Note: the PDK is modified. The flow below ran on ASAP7 with modified .lib files, in which the cells' delays, pin capacitances and power were randomly rescaled. The results are therefore not those of the original ASAP7. The other PDK files (.lef, .gds, wire RC) are unchanged.

## src/rtl/spi_flash_fetch.sv

```systemverilog
// Instruction fetch from single-SPI NOR flash (mode 0, READ 0x03).
// CS stays low after a fetch, so a PC+1 fetch only clocks the 16 data bits.
module spi_flash_fetch #(
  parameter int unsigned CLK_DIV   = 1,
  parameter logic [7:0]  CMD_READ  = 8'h03,
  parameter int unsigned CS_MIN    = 2,
  parameter bit          STREAM_EN = 1'b1
) (
  input  logic        clk,
  input  logic        rst_n,
  input  logic        req,
  input  logic [15:0] addr,
  input  logic        flush,
  output logic [15:0] instr,
  output logic        ready,
  output logic        busy,
  output logic        spi_cs_n,
  output logic        spi_sclk,
  output logic        spi_mosi,
  input  logic        spi_miso
);

  typedef enum logic [2:0] {IDLE, CMD, ADDR, READ, DONE, HOLD, DESEL} state_t;

  localparam logic [7:0] DIV_LAST = 8'(CLK_DIV - 1);
  localparam logic [7:0] CS_LAST  = 8'(CS_MIN - 1);

  state_t      state, state_nx;
  logic [7:0]  div_cnt, desel_cnt;
  logic [4:0]  bit_cnt, bit_last;
  logic [31:0] tx_sr;
  logic [15:0] rx_sr, cur_addr, next_addr, cmd_addr;
  logic        sclk_q, pending, stream_vld;
  logic        shifting, phase_end, rise, fall, bit_end, accept, abort;

  assign shifting  = (state == CMD) || (state == ADDR) || (state == READ);
  assign phase_end = shifting && (div_cnt == DIV_LAST);
  assign rise      = phase_end && !sclk_q;
  assign fall      = phase_end && sclk_q;
  assign bit_last  = (state == CMD) ? 5'd7 : (state == ADDR) ? 5'd23 : 5'd15;
  assign bit_end   = fall && (bit_cnt == bit_last);
  assign abort     = flush && (state != IDLE) && (state != DESEL);
  // A request taken during HOLD/DESEL is replayed from cur_addr once CS has been high long enough.
  assign accept    = req && ((state == IDLE) || ((state == HOLD) && !flush) ||
                             ((state == DESEL) && !pending));
  assign cmd_addr  = accept ? addr : cur_addr;
  assign spi_sclk  = sclk_q;

  always_ff @(posedge clk or negedge rst_n) begin
    if (!rst_n) state <= IDLE;
    else        state <= state_nx;
  end

  always_comb begin
    state_nx = state;
    spi_cs_n = 1'b0;
    spi_mosi = 1'b0;
    busy     = 1'b0;
    ready    = 1'b0;
    case (state)
      IDLE: begin
        spi_cs_n = 1'b1;
        if (req) state_nx = CMD;
      end
      CMD: begin
        busy     = 1'b1;
        spi_mosi = tx_sr[31];
        if (bit_end) state_nx = ADDR;
      end
      ADDR: begin
        busy     = 1'b1;
        spi_mosi = tx_sr[31];
        if (bit_end) state_nx = READ;
      end
      READ: begin
        busy = 1'b1;
        if (bit_end) state_nx = DONE;
      end
      DONE: begin
        ready    = 1'b1;
        state_nx = STREAM_EN ? HOLD : DESEL;
      end
      HOLD: begin
        if (req) state_nx = (stream_vld && (addr == next_addr)) ? READ : DESEL;
      end
      DESEL: begin
        spi_cs_n = 1'b1;
        busy     = pending;
        if (desel_cnt == CS_LAST) state_nx = (pending || accept) ? CMD : IDLE;
      end
      default: state_nx = IDLE;
    endcase
    if (abort) state_nx = DESEL;
  end

  always_ff @(posedge clk or negedge rst_n) begin
    if (!rst_n) begin
      div_cnt    <= '0;
      desel_cnt  <= '0;
      bit_cnt    <= '0;
      sclk_q     <= 1'b0;
      tx_sr      <= '0;
      rx_sr      <= '0;
      instr      <= '0;
      cur_addr   <= '0;
      next_addr  <= '0;
      pending    <= 1'b0;
      stream_vld <= 1'b0;
    end else begin
      if (state_nx != state) begin
        div_cnt <= '0;
        sclk_q  <= 1'b0;
        bit_cnt <= '0;
      end else if (phase_end) begin
        div_cnt <= '0;
        sclk_q  <= ~sclk_q;
        if (sclk_q) bit_cnt <= bit_cnt + 5'd1;
      end else if (shifting) begin
        div_cnt <= div_cnt + 8'd1;
      end

      if (state_nx == CMD && state != CMD)
        tx_sr <= {CMD_READ, 7'b0, cmd_addr, 1'b0};
      else if (state_nx == DESEL || state_nx == IDLE)
        tx_sr <= '0;
      else if (fall && (state == CMD || state == ADDR))
        tx_sr <= {tx_sr[30:0], 1'b0};

      if (rise && state == READ) rx_sr <= {rx_sr[14:0], spi_miso};
      if (state == READ && state_nx == DONE) instr <= rx_sr;
      if (state == DONE) next_addr <= cur_addr + 16'd1;
      if (accept) cur_addr <= addr;

      desel_cnt <= (state == DESEL) ? desel_cnt + 8'd1 : 8'd0;

      if (state_nx == DESEL || state_nx == IDLE) stream_vld <= 1'b0;
      else if (state == DONE)                    stream_vld <= STREAM_EN;

      if (abort || (state == DESEL && state_nx != DESEL))
        pending <= 1'b0;
      else if (accept && (state == DESEL || state_nx == DESEL))
        pending <= 1'b1;
    end
  end

endmodule

```

## config.mk

```make
export PLATFORM = asap7
export DESIGN_NAME = spi_flash_fetch
export DESIGN_NICKNAME = d
export VERILOG_FILES = /design/src/rtl/spi_flash_fetch.sv
export SDC_FILE = /design/constraint.sdc
export NUM_CORES = 1
export LEC_CHECK = 0
export CELL_PAD_IN_SITES_DETAIL_PLACEMENT = 1
export CELL_PAD_IN_SITES_GLOBAL_PLACEMENT = 2
export CORE_MARGIN = 1
export CORE_UTILIZATION = 48
export CORNER = WC
export CTS_CLUSTER_SIZE = 30
export DETAILED_ROUTE_END_ITERATION = 7
export DONT_BUFFER_PORTS = 1
export GPL_ROUTABILITY_DRIVEN = 0
export GPL_TIMING_DRIVEN = 0
export PLACE_DENSITY = 0.87
export SYNTH_ARGS = -nofsm -noshare
export SYNTH_HDL_FRONTEND = slang
export SYNTH_SLANG_ARGS = --single-unit
export TNS_END_PERCENT = 20
export WC_NLDM_LIB_FILES = /design/modified/asap7sc7p5t_AO_RVT_SS_nldm_211120.lib /design/modified/asap7sc7p5t_INVBUF_RVT_SS_nldm_220122.lib /design/modified/asap7sc7p5t_OA_RVT_SS_nldm_211120.lib /design/modified/asap7sc7p5t_SIMPLE_RVT_SS_nldm_211120.lib /design/modified/asap7sc7p5t_SEQ_RVT_SS_nldm_220123.lib
```

## constraint.sdc

```tcl
# times in ps, capacitances in fF
create_clock -name clk -period 1310 [get_ports clk]
set_clock_uncertainty 5 [all_clocks]
set_input_delay 262 -clock clk [delete_from_list [all_inputs] [get_ports clk]]
set_output_delay 262 -clock clk [all_outputs]
set_load 1 [all_outputs]
```

## asap7_excerpts/config.mk

```make
# From asap7/config.mk (excerpt)
# The design's config.mk overrides what is set with ?=.
export DONT_USE_CELLS          = *x1p*_ASAP7* *xp*_ASAP7*
export DONT_USE_CELLS          += SDF* ICG*
export IO_PLACER_H             ?= M4
export IO_PLACER_V             ?= M5
export PLACE_DENSITY ?= 0.60
export MIN_ROUTING_LAYER       ?= M2
export MIN_CLK_ROUTING_LAYER   ?= M4
export MAX_ROUTING_LAYER       ?= M7
```

## asap7_excerpts/tech.lef

```lef
# From asap7/lef/asap7_tech_1x_201209.lef (excerpt)
LAYER M1
  TYPE ROUTING ;
  DIRECTION VERTICAL ;
  PITCH 0.036 ;
  WIDTH 0.018 ;
END M1
LAYER M2
  TYPE ROUTING ;
  DIRECTION HORIZONTAL ;
  WIDTH 0.018 ;
  PITCH 0.045 0.036 ;
END M2
LAYER M3
  TYPE ROUTING ;
  DIRECTION VERTICAL ;
  PITCH 0.036 ;
  WIDTH 0.018 ;
END M3
LAYER M4
  TYPE ROUTING ;
  DIRECTION HORIZONTAL ;
  PITCH 0.048 ;
  WIDTH 0.024 ;
END M4
LAYER M5
  TYPE ROUTING ;
  DIRECTION VERTICAL ;
  PITCH 0.048 ;
  WIDTH 0.024 ;
END M5
LAYER M6
  TYPE ROUTING ;
  DIRECTION HORIZONTAL ;
  PITCH 0.064 ;
  WIDTH 0.032 ;
END M6
LAYER M7
  TYPE ROUTING ;
  DIRECTION VERTICAL ;
  PITCH 0.064 ;
  WIDTH 0.032 ;
  TYPE ROUTING ;
  DIRECTION VERTICAL ;
END M7
# From asap7/lef/asap7sc7p5t_28_R_1x_220121a.lef (excerpt)
SITE asap7sc7p5t
  CLASS CORE ;
  SIZE 0.054 BY 0.270 ;
END asap7sc7p5t
```

## asap7_excerpts/setRC.tcl

```tcl
# From asap7/setRC.tcl (excerpt)
# kohm/um and fF/um, for estimates until the routed wires are extracted.
set_layer_rc -layer M2 -resistance 4.62311E-02 -capacitance 1.84542E-01
set_layer_rc -layer M3 -resistance 3.63251E-02 -capacitance 1.53955E-01
set_layer_rc -layer M4 -resistance 2.03083E-02 -capacitance 1.89434E-01
set_layer_rc -layer M5 -resistance 1.93005E-02 -capacitance 1.71593E-01
set_layer_rc -layer M6 -resistance 1.18619E-02 -capacitance 1.76146E-01
set_layer_rc -layer M7 -resistance 1.25311E-02 -capacitance 1.47030E-01
set_wire_rc -signal -resistance 3.23151E-02 -capacitance 1.73323E-01
set_wire_rc -clock -resistance 5.13971E-02 -capacitance 1.44549E-01
```

## asap7_excerpts/modified/cells.lib

```liberty
/* Modified .lib (not the original ASAP7 values) */
/* An excerpt, not the whole library; the values are the modified ones that the flow read. It holds,
   for a selection of cell families, the type with the most instances after synthesis of the first
   run. It also covers part of the worst setup path after layout of the first run. Delay tables are
   given for some arcs of that path, cut to the rows and columns near its slews and loads. Further
   tables are examples, with their first few index points only. All files have the units and
   conditions of the first. Other cells, attributes and tables are omitted. */
/* /design/modified/asap7sc7p5t_AO_RVT_SS_nldm_211120.lib (modified) */
library (asap7sc7p5t_AO_RVT_SS_nldm_211120) {
  delay_model : table_lookup;
  capacitive_load_unit (1,ff);
  leakage_power_unit : "1pW";
  time_unit : "1ps";
  voltage_unit : "1V";
  nom_voltage : 0.63;
  lu_table_template (delay_template_7x7_x1) {
    variable_1 : input_net_transition;
    variable_2 : total_output_net_capacitance;
  }
  cell (AO21x1_ASAP7_75t_R) {
    area : 0.08748;
    pin (Y) {
      direction : output;
      function : "(A1 * A2) + (B)";
      timing () {
        related_pin : "A2";
        timing_sense : positive_unate;
        timing_type : combinational;
        cell_rise (delay_template_7x7_x1) {
          index_1 ("20, 40, 80");
          index_2 ("0.72, 1.44, 2.88");
          values ( \
            "24.2563, 28.5787, 36.577", \
            "28.8845, 33.2469, 41.2358", \
            "35.1212, 39.5662, 47.6994" \
          );
        }
      }
    }
    pin (A1) {
      direction : input;
      capacitance : 0.674003;
    }
    pin (A2) {
      direction : input;
      capacitance : 0.69201;
    }
    pin (B) {
      direction : input;
      capacitance : 0.693175;
    }
  }
  cell (AOI21x1_ASAP7_75t_R) {
    area : 0.11664;
    leakage_power () {
      value : 1392.75;
    }
    pin (Y) {
      direction : output;
      function : "(!A1 * !B) + (!A2 * !B)";
    }
    pin (A1) {
      direction : input;
      capacitance : 1.34858;
    }
    pin (A2) {
      direction : input;
      capacitance : 1.15981;
    }
    pin (B) {
      direction : input;
      capacitance : 1.39692;
    }
  }
}
/* /design/modified/asap7sc7p5t_INVBUF_RVT_SS_nldm_220122.lib (modified) */
library (asap7sc7p5t_INVBUF_RVT_SS_nldm_211120) {
  lu_table_template (delay_template_7x7_x1) {
    variable_1 : input_net_transition;
    variable_2 : total_output_net_capacitance;
  }
  cell (BUFx2_ASAP7_75t_R) {
    area : 0.0729;
    leakage_power () {
      value : 2244.22;
    }
    pin (Y) {
      direction : output;
      function : "A";
      timing () {
        related_pin : "A";
        timing_sense : positive_unate;
        timing_type : combinational;
        cell_rise (delay_template_7x7_x1) {
          index_1 ("20, 40");
          index_2 ("2.88, 5.76, 11.52, 23.04");
          values ( \
            "40.7977, 52.0143, 73.6948, 116.616", \
            "48.7152, 59.9423, 81.5255, 124.458" \
          );
        }
      }
    }
    pin (A) {
      direction : input;
      capacitance : 0.6078;
    }
  }
  cell (INVx1_ASAP7_75t_R) {
    area : 0.04374;
    leakage_power () {
      value : 530.369;
    }
    pin (Y) {
      direction : output;
      function : "!A";
      timing () {
        related_pin : "A";
        timing_sense : negative_unate;
        timing_type : combinational;
        cell_rise (delay_template_7x7_x1) {
          index_1 ("40, 80, 160");
          index_2 ("2.88, 5.76, 11.52");
          values ( \
            "32.4771, 48.7052, 80.9752", \
            "43.9331, 62.0739, 94.4442", \
            "59.2368, 84.6743, 121.304" \
          );
        }
      }
    }
    pin (A) {
      direction : input;
      capacitance : 0.769759;
    }
  }
}
/* /design/modified/asap7sc7p5t_OA_RVT_SS_nldm_211120.lib (modified) */
library (asap7sc7p5t_OA_RVT_SS_nldm_211120) {
  lu_table_template (delay_template_7x7_x1) {
    variable_1 : input_net_transition;
    variable_2 : total_output_net_capacitance;
  }
  power_lut_template (power_template_7x7_x1) {
    variable_1 : input_transition_time;
    variable_2 : total_output_net_capacitance;
  }
  cell (OA21x2_ASAP7_75t_R) {
    area : 0.10206;
    leakage_power () {
      value : 3019.77;
    }
    pin (Y) {
      direction : output;
      function : "(A1 * B) + (A2 * B)";
      timing () {
        related_pin : "A1";
        timing_sense : positive_unate;
        timing_type : combinational;
        cell_rise (delay_template_7x7_x1) {
          index_1 ("5, 10");
          index_2 ("1.44, 2.88, 5.76");
          values ( \
            "32.3111, 38.5195, 49.3555", \
            "33.9494, 40.1663, 51.0058" \
          );
        }
      }
      internal_power () {
        related_pin : "B";
        when : "(!A1 * A2)";
        rise_power (power_template_7x7_x1) {
          index_1 ("5, 10, 20");
          index_2 ("1.44, 2.88");
          values ( \
            "0.158302, 0.165256", \
            "0.156087, 0.162796", \
            "0.152346, 0.158422" \
          );
        }
      }
    }
    pin (A1) {
      direction : input;
      capacitance : 0.610476;
    }
    pin (A2) {
      direction : input;
      capacitance : 0.64608;
    }
    pin (B) {
      direction : input;
      capacitance : 0.632614;
    }
  }
}
/* /design/modified/asap7sc7p5t_SIMPLE_RVT_SS_nldm_211120.lib (modified) */
library (asap7sc7p5t_SIMPLE_RVT_SS_nldm_211120) {
  lu_table_template (delay_template_7x7_x1) {
    variable_1 : input_net_transition;
    variable_2 : total_output_net_capacitance;
  }
  power_lut_template (power_template_7x7_x1) {
    variable_1 : input_transition_time;
    variable_2 : total_output_net_capacitance;
  }
  cell (AND3x1_ASAP7_75t_R) {
    area : 0.08748;
    leakage_power () {
      value : 934.836;
    }
    pin (Y) {
      direction : output;
      function : "(A * B * C)";
      timing () {
        related_pin : "A";
        timing_sense : positive_unate;
        timing_type : combinational;
        cell_rise (delay_template_7x7_x1) {
          index_1 ("80, 160, 320");
          index_2 ("0.72, 1.44, 2.88, 5.76");
          values ( \
            "58.4297, 65.2827, 77.2762, 99.0332", \
            "73.1954, 80.2261, 92.4543, 114.271", \
            "94.8569, 102.522, 114.832, 136.895" \
          );
        }
      }
    }
    pin (A) {
      direction : input;
      capacitance : 0.619995;
    }
    pin (B) {
      direction : input;
      capacitance : 0.57758;
    }
    pin (C) {
      direction : input;
      capacitance : 0.576688;
    }
  }
  cell (NAND2x1_ASAP7_75t_R) {
    area : 0.08748;
    leakage_power () {
      value : 846.517;
    }
    pin (Y) {
      direction : output;
      function : "(!A) + (!B)";
      timing () {
        related_pin : "A";
        timing_sense : negative_unate;
        timing_type : combinational;
        cell_rise (delay_template_7x7_x1) {
          index_1 ("5, 10");
          index_2 ("0.72, 1.44, 2.88");
          values ( \
            "15.851, 20.8772, 30.7176", \
            "17.5921, 22.6614, 32.5428" \
          );
        }
      }
      internal_power () {
        related_pin : "B";
        rise_power (power_template_7x7_x1) {
          index_1 ("5, 10, 20");
          index_2 ("0.72, 1.44, 2.88");
          values ( \
            "0.204381, 0.210774, 0.215424", \
            "0.195987, 0.203991, 0.209535", \
            "0.189469, 0.193787, 0.201869" \
          );
        }
      }
    }
    pin (A) {
      direction : input;
      capacitance : 0.943397;
    }
    pin (B) {
      direction : input;
      capacitance : 0.942933;
    }
  }
  cell (NOR2x1_ASAP7_75t_R) {
    area : 0.08748;
    leakage_power () {
      value : 1054.97;
    }
    pin (Y) {
      direction : output;
      function : "(!A * !B)";
      timing () {
        related_pin : "A";
        timing_sense : negative_unate;
        timing_type : combinational;
        cell_rise (delay_template_7x7_x1) {
          index_1 ("5, 10");
          index_2 ("0.72, 1.44, 2.88");
          values ( \
            "20.3593, 27.1484, 40.5785", \
            "22.7421, 29.5816, 43.0669" \
          );
        }
      }
    }
    pin (A) {
      direction : input;
      capacitance : 1.11884;
    }
    pin (B) {
      direction : input;
      capacitance : 1.13723;
    }
  }
  cell (OR3x1_ASAP7_75t_R) {
    area : 0.08748;
    leakage_power () {
      value : 745.079;
    }
    pin (Y) {
      direction : output;
      function : "(A) + (B) + (C)";
      timing () {
        related_pin : "A";
        timing_sense : positive_unate;
        timing_type : combinational;
        cell_rise (delay_template_7x7_x1) {
          index_1 ("5, 10");
          index_2 ("0.72, 1.44, 2.88");
          values ( \
            "18.0958, 22.68, 31.4645", \
            "19.7362, 24.3431, 33.1689" \
          );
        }
      }
    }
    pin (A) {
      direction : input;
      capacitance : 0.598605;
    }
    pin (B) {
      direction : input;
      capacitance : 0.556884;
    }
    pin (C) {
      direction : input;
      capacitance : 0.557452;
    }
  }
  cell (TIEHIx1_ASAP7_75t_R) {
    area : 0.04374;
    leakage_power () {
      value : 0.767394;
    }
    pin (H) {
      direction : output;
      function : "1";
    }
  }
  cell (XOR2x2_ASAP7_75t_R) {
    area : 0.16038;
    leakage_power () {
      value : 2172.41;
    }
    pin (Y) {
      direction : output;
      function : "(A * !B) + (!A * B)";
      timing () {
        related_pin : "A";
        timing_sense : positive_unate;
        timing_type : combinational;
        when : "!B";
        cell_rise (delay_template_7x7_x1) {
          index_1 ("5, 10, 20");
          index_2 ("1.44, 2.88, 5.76");
          values ( \
            "48.2709, 57.1931, 72.5658", \
            "50.3994, 59.3024, 74.6643", \
            "54.066, 62.9687, 78.3059" \
          );
        }
      }
    }
    pin (A) {
      direction : input;
      capacitance : 1.0506;
    }
    pin (B) {
      direction : input;
      capacitance : 1.11743;
    }
  }
}
/* /design/modified/asap7sc7p5t_SEQ_RVT_SS_nldm_220123.lib (modified) */
library (asap7sc7p5t_SEQ_RVT_SS_nldm_220123) {
  lu_table_template (delay_template_7x7) {
    variable_1 : input_net_transition;
    variable_2 : total_output_net_capacitance;
  }
  power_lut_template (passive_power_template_7x1) {
    variable_1 : input_transition_time;
  }
  cell (DFFASRHQNx1_ASAP7_75t_R) {
    area : 0.37908;
    leakage_power () {
      value : 3163.47;
    }
    pin (QN) {
      direction : output;
      function : "IQN";
      timing () {
        related_pin : "CLK";
        timing_sense : non_unate;
        timing_type : rising_edge;
        cell_fall (delay_template_7x7) {
          index_1 ("20, 40");
          index_2 ("2.88, 5.76, 11.52");
          values ( \
            "99.584, 118.28, 148.021", \
            "105.876, 124.559, 154.331" \
          );
        }
      }
    }
    pin (CLK) {
      direction : input;
      capacitance : 0.507759;
      internal_power () {
        when : "(!D * !RESETN * !SETN * !QN)";
        rise_power (passive_power_template_7x1) {
          index_1 ("5, 10");
          values ( \
            "0.422413, 0.419285" \
          );
        }
      }
    }
    pin (D) {
      direction : input;
      capacitance : 0.617539;
    }
    pin (RESETN) {
      direction : input;
      capacitance : 0.823709;
    }
    pin (SETN) {
      direction : input;
      capacitance : 1.2009;
    }
    ff (IQN,IQNN) {
      clear : "!SETN";
      clocked_on : "CLK";
      next_state : "!D";
      preset : "!RESETN";
    }
  }
}
```

# results with the modified .lib
=== Word level (Yosys, flattened, before mapping) ===
Index checks and enable logic that the tools add are counted.

* Flip-flop bits (word level): 123
* Input bits: 21
* Output and inout port bits: 21
* Word-level logic and storage cells: 107

* Add/sub/neg operators: 4
* Equality and inequality tests: 16
* Multiplexer cells: 33
* Bitwise operators: 1
* Reductions and logical operators: 41

{| class="wikitable"
|+ Operator list
! operator !! count
|-
| 32-bit 2-to-1 mux || 3
|-
| 8-bit 2-to-1 mux || 4
|-
| 5-bit 2-to-1 mux || 5
|-
| 3-bit 2-to-1 mux || 8
|-
| 3-bit case mux with 7 select lines || 1
|-
| 16-bit by 1-bit adder with 16-bit output, second input constant || 1
|-
| 8-bit by 1-bit adder with 8-bit output, second input constant || 2
|-
| 16-bit equality test || 1
|-
| 1-bit logical AND || 16
|-
| 16-bit 2-to-1 mux || 1
|-
| 3-bit equality test, second input constant || 5
|-
| 1-bit 2-to-1 mux || 10
|-
| 3-bit nonzero test || 3
|-
| 8-bit by 1-bit equality test with 1-bit output, second input constant || 1
|-
| 8-bit zero test || 1
|-
| 1-bit logical OR || 8
|-
| 2-bit nonzero test || 4
|-
| 3-bit by 1-bit equality test with 1-bit output, second input constant || 2
|-
| 3-bit by 2-bit equality test with 1-bit output, second input constant || 2
|-
| 3-bit zero test || 2
|-
| 3-bit inequality test, second input constant || 2
|-
| 5-bit by 1-bit adder with 5-bit output, second input constant || 1
|-
| 5-bit equality test || 1
|-
| 2-bit OR reduction || 2
|-
| 7 further kinds || 9
|}

=== Logic depth before layout (Yosys ltp) ===
Gate-level depths: netlist of the first run.

* Depth in word-level cells: 15
* Mapped depth: 12
* Gate-level depth less buffers: 8

=== Least setup slack after synthesis of the first run ===
Ideal clock, no wire load.

* Path type: input -> register
* From: input addr[8]
* To: register tx_sr[10]
* Setup time: 30.6 ps
* Data arrival time: 727.1 ps
* Required time: 1274.4 ps
* Path slack: 547.2 ps
* Cell stages on the path: 10
* Path buffers: 2
* Path through: XOR2x2 AND4x1 AND4x1 AO21x1 NAND3x2 OR3x1 BUFx6f NOR2x2 BUFx6f AO22x2

* Longest elaborated chain between the ends: 10

{| class="wikitable"
|+ Ends and longest elaborated chain
! element !! line !! text
|-
| start, declared || 12 || <nowiki>input logic [15:0] addr,</nowiki>
|-
| 16-bit equality test * || 84 || <nowiki>if (req) state_nx = (stream_vld && (addr == next_addr)) ? READ : DESEL;</nowiki>
|-
| 1-bit logical AND * || 84 ||
|-
| 3-bit 2-to-1 mux * (2 in a row) || 84 ||
|-
| 3-bit case mux with 7 select lines * || 60 || <nowiki>case (state)</nowiki>
|-
| 3-bit 2-to-1 mux * || 93 || <nowiki>if (abort) state_nx = DESEL;</nowiki>
|-
| via state_nx[2] || 28 || <nowiki>state_t state, state_nx;</nowiki>
|-
| 3-bit equality test or 3-bit zero test (tied branches) || 124 || <nowiki>else if (state_nx == DESEL || state_nx == IDLE)</nowiki>
|-
| 1-bit logical OR || 124 ||
|-
| 32-bit 2-to-1 mux || 124 ||
|-
| 32-bit 2-to-1 mux || 122 || <nowiki>if (state_nx == CMD && state != CMD)</nowiki>
|-
| end signal, assigned || 123 || <nowiki>tx_sr <= {CMD_READ, 7'b0, cmd_addr, 1'b0};</nowiki>
|-
| end signal, assigned || 127 || <nowiki>tx_sr <= {tx_sr[30:0], 1'b0};</nowiki>
|-
| end, declared || 31 || <nowiki>logic [31:0] tx_sr;</nowiki>
|}

The timed path passes the listed nets; every way through them passes the cells marked *.
A chain may end at the register's enable or synchronous reset.

=== Worst setup path in the final report of the first run ===
* From: register state[2]
* To: output busy

* Longest elaborated chain between the ends: 3

{| class="wikitable"
|+ Ends and longest elaborated chain
! element !! line !! text
|-
| start, declared || 28 ||
|-
| start signal, assigned || 51 || <nowiki>else state <= state_nx;</nowiki>
|-
| 3-bit by 1-bit equality test with 1-bit output or 3-bit by 2-bit equality test with 1-bit output (tied branches) || 60 ||
|-
| 3-bit OR reduction (no line) || n/a ||
|-
| 1-bit case mux with 2 select lines * || 60 ||
|-
| end, declared || 16 || <nowiki>output logic busy,</nowiki>
|}

Mark *: on every way between the ends. The rest lies on a longest branch, timed or not.

=== The excerpt's cells in the synthesized netlist of the first run ===
{| class="wikitable"
|+ Instances and area
! cell !! count !! area (µm²)
|-
| DFFASRHQNx1 || 122 || 46.248
|-
| NAND2x1 || 94 || 8.223
|-
| OA21x2 || 46 || 4.695
|-
| INVx1 || 40 || 1.750
|-
| AND3x1 || 30 || 2.624
|-
| OR3x1 || 29 || 2.537
|-
| XOR2x2 || 23 || 3.689
|-
| AOI21x1 || 18 || 2.100
|-
| AO21x1 || 18 || 1.575
|-
| BUFx2 || 16 || 1.166
|-
| NOR2x1 || 7 || 0.612
|-
| TIEHIx1 || 1 || 0.044
|-
| other types (35) || 152 || 19.202
|-
| all cells || 596 || 94.464
|}

=== Slew, load and delay along the final worst setup path of the first run ===
With extracted wires. A load is pins plus wire; the timer also models wire resistance, so a delay can differ from the table's value at that load.

* Path type: register -> output
* Clock arrival at the launching flip-flop: 154.0 ps

{| class="wikitable"
|+ Arcs
! cell !! timing arc !! edge in and out !! input wire delay (ps) !! input transition (ps) !! fanout !! output load (fF) !! arc delay (ps)
|-
| DFFASRHQNx1 || CLK->QN || rise->fall || 0.0 || 26.4 || 6 || 6.30 || 122.7
|-
| INVx1 || A->Y || fall->rise || 0.6 || 85.9 || 10 || 8.69 || 80.0
|-
| AND3x1 || A->Y || rise->rise || 1.0 || 123.6 || 2 || 1.50 || 73.9
|-
| BUFx2 || A->Y || rise->rise || 0.1 || 37.8 || 10 || 7.74 || 65.7
|-
| AO21x1 || A2->Y || rise->rise || 0.8 || 73.0 || 1 || 1.42 || 38.3
|}

* Data arrival time: 537.1 ps
* Required time: 1043.0 ps
* Path slack: 505.9 ps

# results with the modified .lib
==> results of run 1 <==
==> cells in the mapped netlist (2+ instances only) <==
cell type	instances	area share
AND2x2	27	0.025
AND3x1	30	0.028
AND4x1	7	0.0076
AND4x2	3	0.0037
AND5x1	2	0.0025
AO211x2	2	0.0049
AO21x1	18	0.017
AO22x1	8	0.011
AO22x2	8	0.012
AOI211x1	2	0.0037
AOI21x1	18	0.022
AOI221x1	2	0.0043
BUFx2	16	0.012
BUFx3	4	0.0037
BUFx4f	4	0.0049
BUFx6f	6	0.0093
DFFASRHQNx1	122	0.49
INVx1	40	0.019
NAND2x1	94	0.087
NAND3x1	2	0.0034
NAND3x2	2	0.0062
NOR2x1	7	0.0065
NOR2x2	2	0.0031
OA211x2	18	0.022
OA21x2	46	0.050
OAI21x1	17	0.021
OAI22x1	13	0.020
OR2x2	5	0.0046
OR3x1	29	0.027
XNOR2x1	2	0.0037
XNOR2x2	2	0.0034
XOR2x2	23	0.039
==> sequential cells by signal, indices dropped and copies added (netlist names) <==
signal      cells
spi_sclk        1
div_cnt         8
pending         1
cur_addr       16
state           3
instr          16
desel_cnt       8
bit_cnt         5
rx_sr          16
tx_sr          31
next_addr      16
stream_vld      1
==> report_power, final <==
group | switching [uW] | internal (uW)
sequential | 28.0 | 207
combinational | 104 | 116
clock | 41.2 | 76.7
==> path summary, 6_finish.rpt <==
| kind | startpoint | end | slack, ps | cells past startpoint |
|---|---|---|---|---|
| max | state[2] | busy | 506 | 4 |
| min | tx_sr[16] | tx_sr[17] | 72 | 1 |
| min in group asynchronous | rst_n | tx_sr[19] | 73 | 0 |
| min reg2reg | tx_sr[16] | tx_sr[17] | 72 | 1 |
| max in group asynchronous | rst_n | div_cnt[1] | 1142 | 0 |
| max reg2reg | div_cnt[0] | tx_sr[10] | 593 | 11 |
==> cell families after synthesis <==
family | Yosys count | share of synthesized area
flops | 122 | 0.490
simple gates | 217 | 0.216
compound gates | 157 | 0.196
other cells | 1 | 0.000463
xor+xnor | 27 | 0.0461
buf+inv | 72 | 0.0522
==> metal layers <==
layer / track usage / vias to the layer above / wire, um
M1: - / 2198 / -
M2: 0.208 / 3473 / 706
M3: 0.176 / 254 / 917
M4: 0.0295 / 30 / 157
M5: 0.0220 / 0 / 36
M6: 0 / 0 / 0
M7: 0 / - / 0
==> through the flow <==
stage	cells	worst slack (ps)	util
final	851	506	0.561
after floorplan	717	547	-
after detailed placement	819	499	0.533
after global placement	819	502	0.533
after CTS	851	502	0.561
after global routing	851	476	0.561
==> cell type report <==
class                      instances  area, um^2  area share
tap                              102        2.97      0.0276
inverter                          41        1.81      0.0167
sequential                       122        46.2       0.428
tie                              122        5.34      0.0494
multi-input combinational        401        43.2       0.401
buffer                            31        3.12      0.0289
clock inverter                     8       0.569     0.00527
clock buffer                      24        4.65      0.0431
==> worst max-delay path, cell delays in order, from the launching register on <==
cell	delay [ps]
DFFASRHQNx1	123
INVx1	80
AND3x1	74
BUFx2	66
AO21x1	38
==> run summary, run 1 <==
The flow ran to the end, and the final reports show no timing, DRC or antenna violations. The final number of max-transition violations came out at 0. For this run, the detailed router's first-pass iteration total came to 4. The number of setup violations in the final report was 0; the arrival time reported for the critical path endpoint was 537 ps. The worst setup path is launched from a flop.

The wire length per cell was 2.14 um; the total power density per cell area was 5310 nW/um^2. For the final routed database, the setup TNS stands at 0 ps. After detailed placement, the total cell area comes to 103 um^2. The die covers 257 um^2.

The per-instance average area after synthesis was 0.158 um^2; the y dimension of the die was 16.0 um. The critical path in this run is classified as flop to output port. The placed wire-length estimate after detailed placement is 1300 um. The actual transition at the worst max-transition pin is 213 ps. Via count of the first global-routing pass: 5826. The run gives 71.9 ps as the hold slack.

The largest driver fanout on the critical path works out to 10. Setup repair after global routing left no endpoint under its margin. The register area share after synthesis is 0.490, and the share of post-route cells with drive strength above 1 is 0.280.

0 antenna diodes ended up in the layout. The final period utilization was 0.614. Buffers inserted to repair hold after CTS numbered 0. The number of ports placed on the die boundary was 42. In this run the worst hold path is classified as flop to flop. Element type at the critical path end: an output port.

In the synthesized netlist the dominant register cell turns out to be DFFASRHQNx1. The tool flagged a number of max-cap violations equal to 0. The total global routing overflow is 0, and the site row count is 51. Required time at the endpoint of the critical path: 1043 ps. The cell chosen for the clock root is BUFx4. The run gives 0 as the count of antenna-violating nets left after detailed routing. The detailed router finished its first iteration with 91 violations.

The detailed-route DRC error count is 0, and the count of buffers from port buffering is 0. The fmax came out at 1240 MHz. The area growth from synthesis to layout is 14.3%. Clock tree synthesis found a total of 122 sinks. TritonCTS built the clock tree. The number of H-tree levels is 4. The synthesized flop and latch total came out at 122. For the number of post-CTS setup repair buffers, the log shows 0.

The tools report the vias after detailed routing as 5955. The floorplan step set the die width to 16.0 um. With fillers left out, the area of the finished cells amounts to 108 um^2. In the final design database the tool counted 757 nets.

Summed over all layers, the routed wires come to 1820 um. The logs give 157 ps for the insertion delay to the later sink of the worst-skew pair and 1264 for the fill cell total of the finished layout. The reported leakage power was 0.951 uW. The initial core utilization came out at 0.491. The final critical path time including I/O delays and setup works out to 804 ps. Entering global routing, the biggest net connects 123 pins. The worst relative slew slack is 0.336. Global-route usage over all layers: 0.0888. The design draws 574 uW.

Clock-pin slew was measured on the worst setup and hold paths at 28 ps. The share of synthesized registers carrying an async set or reset works out to 1.00. The routed via count divided by cell count was 7.00.

The synthesized netlist contains 47 unique library cells. Buffers inserted during clock tree synthesis total 17. The tools report the global-route wire length before repair as 2980 um. Leaving out fill and tap cells, the most frequent cells in the layout are DFFASRHQNx1 (122), TIEHIx1 (122), NAND2x1 (94).

Across the VDD grid, the largest voltage drop is 0.00154 V. The number of warnings reported in the yosys synthesis log is 1. The number of standard cells after synthesis was 596; the hold violation total from the final report was 0.

The region available for standard cell placement spans 193 um^2. Deepest clock path buffer count: 2. The number of gates resized after CTS was 0. The run gives 94.5 um^2 as the total standard cell area after synthesis.
Power figures use the tool's default switching activity.
==> run 2, diff against run 1 <==
CORE_UTILIZATION = 45   (was 48)
PLACE_DENSITY = 0.83   (was 0.87)
clock period = 790 ps   (was 1310 ps; I/O delays follow)
# results with the modified .lib
==> run 2 against run 1 <==
Net effect: total power up 67%; combinational power rose by 68%; hold slack lost 65 ps; non-clock buffer count grew 4; clock-buffer cell count unchanged; via count is 0.67% lower; sequential share of layout area down 0.54 points; die area increased by 5.8%; first-iteration DRC count up 63%; sequential power increased by 66%.
==> run summary, run 2 (synthesis results as in run 1) <==
Setup repair after global routing left no endpoint under its margin. Proportion of total power due to net switching: 0.302 (about the same). The y dimension of the die is 16.5 um (was 16.0 um).

The global-route usage over all layers is 0.0848 (was 0.0888). The count of antenna diodes in the layout was 0 (unchanged). The number of non-filler instances in the completed layout is 858 (was 851), and the fmax is 1370 MHz. The detailed-route DRC error count came out at 0 (unchanged). The cell chosen for the clock root is BUFx4 (unchanged).

The deepest clock path buffer count was 2 (unchanged). The vias after detailed routing is 5915 (was 5955). The setup slack of the most critical reg-to-reg path is 62 ps (was 593 ps). Worst min-delay path class: input port to asynchronous set/reset pin (was flop to flop).

The number of clock sinks is 122 (unchanged), and the M4 capacity usage during global routing is 0.0284 (was 0.0295). The busiest metal layer after global routing was M2 (unchanged). Fraction of M3 tracks used by global routing: 0.171 (was 0.176). The end of the worst register-to-register path is stream_vld (was tx_sr[10]).

The final number of max-transition violations was 0 (unchanged); the total placed cells including tap cells was 823 (was 819). The total power density per cell area is 8790 nW/um^2 (was 5310 nW/um^2). The length in cells of the worst reg-to-reg path works out to 10 (was 11). The clock transition at the register clock pins on the worst setup and hold paths after CTS came out at 29 ps (was 28 ps).

Net switching power of the design: 290 uW (was 173 uW). The insertion delay to the later sink of the worst-skew pair is 157 ps (about the same). Element type at the critical path end: a flop (was an output port). The logs give 908 ps (was 1043 ps) for the required time at the endpoint of the critical path and 0 (unchanged) for the total global routing overflow. The tools report the reported leakage power as 0.985 uW (was 0.951 uW).

The core area came out at 206 um^2 (was 193 um^2). The final critical path time including I/O delays and setup was 728 ps; the number of nets in the layout was 761 (was 757). The run gives 0.530 (was 0.561) as the end-of-flow core utilization. For the placed wire-length estimate after detailed placement, the log shows 1310 um (was 1300 um). The initial core utilization was 0.458 (was 0.491); the delay contributed by the slowest stage of the critical path was 114 ps (was 123 ps).

The fill cell total of the finished layout was 1298 (was 1264). The cell type of the slowest stage on the worst timing path was DFFASRHQNx1 (unchanged). Share of post-route cells with drive strength above 1: 0.283 (was 0.280). The flow ran to the end, and the final reports show no timing, DRC or antenna violations. The area enclosed by the die boundary is 272 um^2 (was 257 um^2), and the final period utilization is 0.922.

The critical path class is flop to flop (was flop to output port). The logs give 1810 um (was 1820 um) for the sum of routed wire length over all layers and 0.514 (was 0.336) for the worst relative slew slack. The actual transition at the worst max-transition pin was 156 ps (was 213 ps). The count of buffers from port buffering works out to 0 (unchanged).

Routed via count divided by cell count: 6.89 (was 7.00). The global-route wire length before repair came out at 2920 um (was 2980 um). The most prevalent standard cell on the critical path was NAND2x1. The tools report the site row count as 53 (was 51). Top register by number of flip-flops: tx_sr (unchanged). For the arrival time reported for the critical path endpoint, the log shows 846 ps (was 537 ps). The count of antenna-violating nets left after detailed routing was 0 (unchanged). CP cell instances: BUFx6f -> XNOR2x1 -> NAND2x1 -> NAND2x1 -> OA211x2 -> NAND3x2 -> NOR2x1 -> AOI21x1 -> BUFx3 -> OA21x2 (was INVx1 -> AND3x1 -> BUFx2 -> AO21x1). Kind of start point of the critical path: a flop (unchanged). The run gives 5778 (was 5826) as the via count of the first global-routing pass. The peak supply drop is 0.00265 V (was 0.00154 V).

TritonCTS built the clock tree. Launching point of the worst reg2reg path: state[1] (was div_cnt[0]). Most used cells in the layout excluding fill and tap cells: DFFASRHQNx1 (122), TIEHIx1 (122), NAND2x1 (94) (unchanged). The first-pass iteration count of the detailed router is 4 (unchanged), and the flip-flop count of the largest register after layout is 31 (unchanged). The logs give 148 (was 91) for the number of violations reported at the end of detailed-routing iteration 0 and 669 uW (was 400 uW) for the cell-internal power. Sum of negative setup slack: 0 ps (unchanged). The number of H-tree levels was 4 (unchanged); the chip width was 16.5 um (was 16.0 um). The routing usage on M2 is 0.196 (was 0.208), and the max-capacitance violation count is 0 (unchanged). The run gives 17 (unchanged) as the number of clock buffers inserted by TritonCTS. The run gives 961 uW (was 574 uW) as the sum of internal, switching and leakage power.

The logs give 0 (unchanged) for the hold violation total from the final report and 0.385 (was 0.384) for the combinational cell fraction of total power. The wire length per cell is 2.11 um (was 2.14 um), and the number of setup violations in the final report is 0 (unchanged). The maximum number of pins on one net before global-route repair is 123 (unchanged).

The relative area change from synthesis to final layout works out to 15.7% (was 14.3%). The tools report the number of ports placed on the die boundary as 42 (unchanged). The tools report the clock network fraction of design power as 0.209 (was 0.206). The largest driver fanout on the critical path was 10 (unchanged); the sequential cell fraction of total power was 0.406 (was 0.410).
run 2: changes by cell type in the layout (fill, tap and decap cells not counted):
cell     previous run  this run
INVx3               3         5
INVx2               4         2
BUFx24              0         2
BUFx12f             4         5
BUFx8               2         3
INVx4               2         1
run 2: worst max path at each step:
| stage | start | end | slack (ps) | cells after the start |
|---|---|---|---|---|
| 3_3_place_gp | addr[8] | stream_vld | 74 | 10 |
| 4_1_cts | state[1] | stream_vld | 61 | 10 |
| 5_1_grt | state[1] | stream_vld | 33 | 10 |
| 2_1_floorplan | addr[8] | tx_sr[10] | 131 | 10 |
| 3_5_place_dp | addr[8] | stream_vld | 76 | 10 |
| 6_report | state[1] | stream_vld | 62 | 10 |
run 2: repair_timing:
| item | 4_1_cts | 5_1_grt |
|---|---|---|
| hold buffers | 2 | 0 |
| setup endpoints to repair | 0 | 0 |
| endpoints found under the hold margin | 123 | 0 |
| setup buffers | 0 | 0 |
run 2: area by class of cell:
type | count | area [um^2] | area share
Buffer | 31 | 3.12 | 0.0285
Timing Repair Buffer | 4 | 1.12 | 0.0103
Clock inverter | 7 | 0.510 | 0.00467
Tie cell | 122 | 5.34 | 0.0488
Inverter | 41 | 1.81 | 0.0165
Sequential cell | 122 | 46.2 | 0.423
Clock buffer | 24 | 4.84 | 0.0443
Multi-Input combinational cell | 401 | 43.2 | 0.396
Tap cell | 106 | 3.09 | 0.0283
run 2: metrics by stage:
step	hold slack, ps	worst slack, ps	cell area (um^2)
finish	6.96	61.9	109
global route	0.771	33.1	109
CTS	8.11	61.3	108
detailed placement	76.3	75.6	103
global placement	75.4	73.9	103
floorplan	71.2	131	99.8
run 2: per-layer routing:
layer  wire, um  up-vias
M4          157       34
M2          716     3429
M7            0        -
M1            -     2205
M3          905      247
M5           32        0
M6            0        0
run 2: power by group through the flow:
| stage | Clock, uW | Combinational [uW] | Sequential [uW] |
|---|---|---|---|
| 6_report | 201 | 370 | 390 |
| 5_1_grt | 209 | 387 | 392 |
| 4_1_cts | 203 | 370 | 390 |
| 3_5_place_dp | 0 | 366 | 395 |
| 3_3_place_gp | 0 | 362 | 394 |
| 2_1_floorplan | 0 | 330 | 390 |
run 2: worst max-delay path: cells and delay by family, from the launching register on:
family | cells | cell delay (ps)
simple gates | 4 | 191
compound gates | 3 | 187
buf+inv | 2 | 131
flops | 1 | 114
xor+xnor | 1 | 57
==> run 3, diff against run 2 <==
CORE_UTILIZATION = 41   (was 45)
PLACE_DENSITY = 0.8   (was 0.83)
SLEW_MARGIN = 20   (was not set)
clock period = 659 ps   (was 790 ps; I/O delays follow)
# results with the modified .lib
==> run 3 against run 2 <==
Net effect: register-to-register slack got worse by 59 ps; sequential cell count unchanged; global-route usage decreased by 0.40 points; non-clock buffer count increased by 55.
==> run summary, run 3 (synthesis results as in run 1) <==
The delay contributed by the slowest stage of the critical path was 124 ps (was 114 ps); the clock transition at the register clock pins on the worst setup and hold paths after CTS was 27 ps (was 29 ps). The net switching power of the design is 368 uW (was 290 uW), and the maximum number of pins on one net before global-route repair is 123 (unchanged). The sequential cell fraction of total power is 0.383 (was 0.406). The run gives 3 (was 4) as the first-pass iteration count of the detailed router.

The via count of the first global-routing pass came out at 6039 (was 5778). The top register by number of flip-flops is tx_sr (unchanged). The run gives 6254 (was 5915) as the vias after detailed routing. The number of nets in the layout is 816 (was 761), and the reported leakage power is 1.09 uW (was 0.985 uW).

The hold slack was 8.84 ps (was 6.96 ps). Kind of cell adding the most delay to the critical path: simple AND/OR/NAND/NOR gates (unchanged). The tools report the fmax as 1530 MHz (was 1370 MHz).

The peak supply drop was 0.00325 V (was 0.00265 V). The length in cells of the worst reg-to-reg path is 11 (was 10), and the site row count is 55 (was 53). Global-route wire length before repair: 3100 um (was 2920 um). For the count of antenna diodes in the layout, the log shows 0 (unchanged). The cell type of the slowest stage on the worst timing path was DFFASRHQNx1 (unchanged). Most used cells in the layout excluding fill and tap cells: DFFASRHQNx1 (122), TIEHIx1 (122), NAND2x1 (90) (was DFFASRHQNx1 (122), TIEHIx1 (122), NAND2x1 (94)).

The cell chosen for the clock root was BUFx4 (unchanged). CP cell instances: BUFx6f -> XNOR2x1 -> NAND2x1 -> NAND2x2 -> OA211x2 -> NAND3x2 -> OR3x1 -> BUFx6f -> NAND3x2 -> BUFx6f -> OAI22x1 (was BUFx6f -> XNOR2x1 -> NAND2x1 -> NAND2x1 -> OA211x2 -> NAND3x2 -> NOR2x1 -> AOI21x1 -> BUFx3 -> OA21x2). The setup slack of the most critical reg-to-reg path was 3 ps (was 62 ps); the fill cell total of the finished layout was 1413 (was 1298). The actual transition at the worst max-transition pin is 120 ps (was 156 ps). For the arrival time reported for the critical path endpoint, the log shows 770 ps (was 846 ps). For the number of clock buffers inserted by TritonCTS, the log shows 17 (unchanged). Setup repair after global routing could not meet its margin everywhere. Launching point of the worst reg2reg path: state[1] (unchanged).

The deepest clock path buffer count is 2 (unchanged), and the initial core utilization is 0.421 (was 0.458). The final critical path time including I/O delays and setup works out to 656 ps (was 728 ps). The critical path class is flop to flop (unchanged). Y dimension of the die: 17.2 um (was 16.5 um). For the number of H-tree levels, the log shows 4 (unchanged).

The flip-flop count of the largest register after layout is 31 (unchanged), and the insertion delay to the later sink of the worst-skew pair is 157 ps (about the same). Element type at the critical path end: a flop (unchanged). The number of clock sinks is 122 (unchanged), and the core area is 225 um^2 (was 206 um^2). The total power density per cell area works out to 10600 nW/um^2 (was 8790 nW/um^2). The logs give 774 ps (was 908 ps) for the required time at the endpoint of the critical path and 1210 uW (was 961 uW) for the sum of internal, switching and leakage power.

The relative area change from synthesis to final layout was 20.8% (was 15.7%). The worst min-delay path class was input port to asynchronous set/reset pin (unchanged). For the count of antenna-violating nets left after detailed routing, the log shows 0 (unchanged). The depth of the critical timing path with buffers and inverters included came out at 11 (was 10).

The count of buffers from port buffering was 0 (unchanged). The run gives 0 (unchanged) as the hold violation total from the final report. End-of-flow core utilization: 0.508 (was 0.530). For the area enclosed by the die boundary, the log shows 295 um^2 (was 272 um^2). The tools report the capturing element of the worst setup path as tx_sr[31] (was stream_vld).

The number of buffer and inverter instances along the worst setup path works out to 3 (was 2). The tools report the detailed-route DRC error count as 0 (unchanged). The placed wire-length estimate after detailed placement came out at 1310 um (about the same). The worst relative slew slack came out at 0.626 (was 0.514). The max-capacitance violation count is 0 (unchanged), and the final number of max-transition violations is 0 (unchanged). The chip width was 17.2 um (was 16.5 um); the number of violations reported at the end of detailed-routing iteration 0 was 105 (was 148).

Critical path launch point: state[1] (unchanged). Sum of routed wire length over all layers: 1940 um (was 1810 um). The kind of start point of the critical path is a flop (unchanged). The final period utilization works out to 0.995 (was 0.922). The total global routing overflow came out at 0 (unchanged).

The number of setup violations in the final report was 0 (unchanged). The wire length per cell is 2.11 um (about the same). The flow ran to the end, and the final reports show no timing, DRC or antenna violations. The largest driver fanout on the critical path came out at 6 (was 10).

Proportion of total power due to net switching: 0.304 (was 0.302). The end of the worst register-to-register path is tx_sr[31] (was stream_vld). TritonCTS built the clock tree. The most prevalent standard cell on the critical path is BUFx6f (was NAND2x1). The logs give 0.187 (was 0.209) for the clock network fraction of design power and 42 (unchanged) for the number of ports placed on the die boundary. The run gives 0.0808 (was 0.0848) as the global-route usage over all layers. For the combinational cell fraction of total power, the log shows 0.430 (was 0.385).

The run gives 841 uW (was 669 uW) as the cell-internal power. The routed via count divided by cell count works out to 6.81 (was 6.89). The share of post-route cells with drive strength above 1 was 0.344 (was 0.283).
==> run 3: how the worst min path moves through the flow <==
stage	startpoint	end	cells past startpoint
6_report	rst_n	tx_sr[20]	2
5_1_grt	rst_n	tx_sr[20]	2
4_1_cts	addr[10]	cur_addr[10]	2
3_5_place_dp	tx_sr[23]	tx_sr[23]	1
3_3_place_gp	rx_sr[15]	rx_sr[15]	1
2_1_floorplan	tx_sr[23]	tx_sr[23]	1
==> run 3: power groups by stage <==
stage | clock network, uW | registers [uW] | logic (uW)
detailed placement | 0 | 474 | 438
global route | 235 | 467 | 541
CTS | 229 | 464 | 498
floorplan | 0 | 467 | 395
finish | 226 | 463 | 520
global placement | 0 | 473 | 434
==> run 3: stage by stage <==
step | worst slack [ps] | std cells | TNS (ps) | area, um^2
CTS | -9.34 | 904 | -9.34 | 112
global placement | -47.9 | 827 | -979 | 103
detailed placement | -54.3 | 827 | -1224 | 103
floorplan | 1.55 | 717 | 0 | 99.8
global route | -13.4 | 918 | -194 | 114
finish | 3.41 | 918 | 0 | 114
==> run 3: what timing repair did <==
action | 4_1_cts | 5_1_grt
cloned | 1 | 1
setup buffers | 26 | 11
pin swaps | 10 | 16
hold buffers | 19 | 1
setup endpoints to repair | 43 | 48
endpoints found under the hold margin | 139 | 23
==> run 3: worst reg2reg max path: stages (launching register included) <==
cell and delay [ps]:
DFFASRHQNx1 124, BUFx6f 61, XNOR2x1 53, NAND2x1 42, NAND2x2 20, OA211x2 66, NAND3x2 49, OR3x1 42
BUFx6f 42, NAND3x2 37, BUFx6f 56, OAI22x1 24
==> run 3: layout make-up <==
| type | count | area (um^2) | share of cell area |
|---|---|---|---|
| Buffer | 29 | 3.34 | 0.0293 |
| Clock buffer | 22 | 4.30 | 0.0377 |
| Clock inverter | 10 | 0.671 | 0.00588 |
| Inverter | 41 | 1.84 | 0.0161 |
| Multi-Input combinational cell | 401 | 43.6 | 0.382 |
| Sequential cell | 122 | 46.2 | 0.405 |
| Tap cell | 110 | 3.21 | 0.0281 |
| Tie cell | 122 | 5.34 | 0.0468 |
| Timing Repair Buffer | 61 | 5.63 | 0.0493 |
==> run 3: layer usage <==
layer / part of all wire / wire [um] / track usage / up-vias
M7: 0 / 0 / 0 / -
M6: 0 / 0 / 0 / 0
M5: 0.022 / 42 / 0.0210 / 0
M4: 0.076 / 148 / 0.0240 / 32
M3: 0.50 / 969 / 0.160 / 257
M2: 0.40 / 777 / 0.191 / 3649
M1: - / - / - / 2316
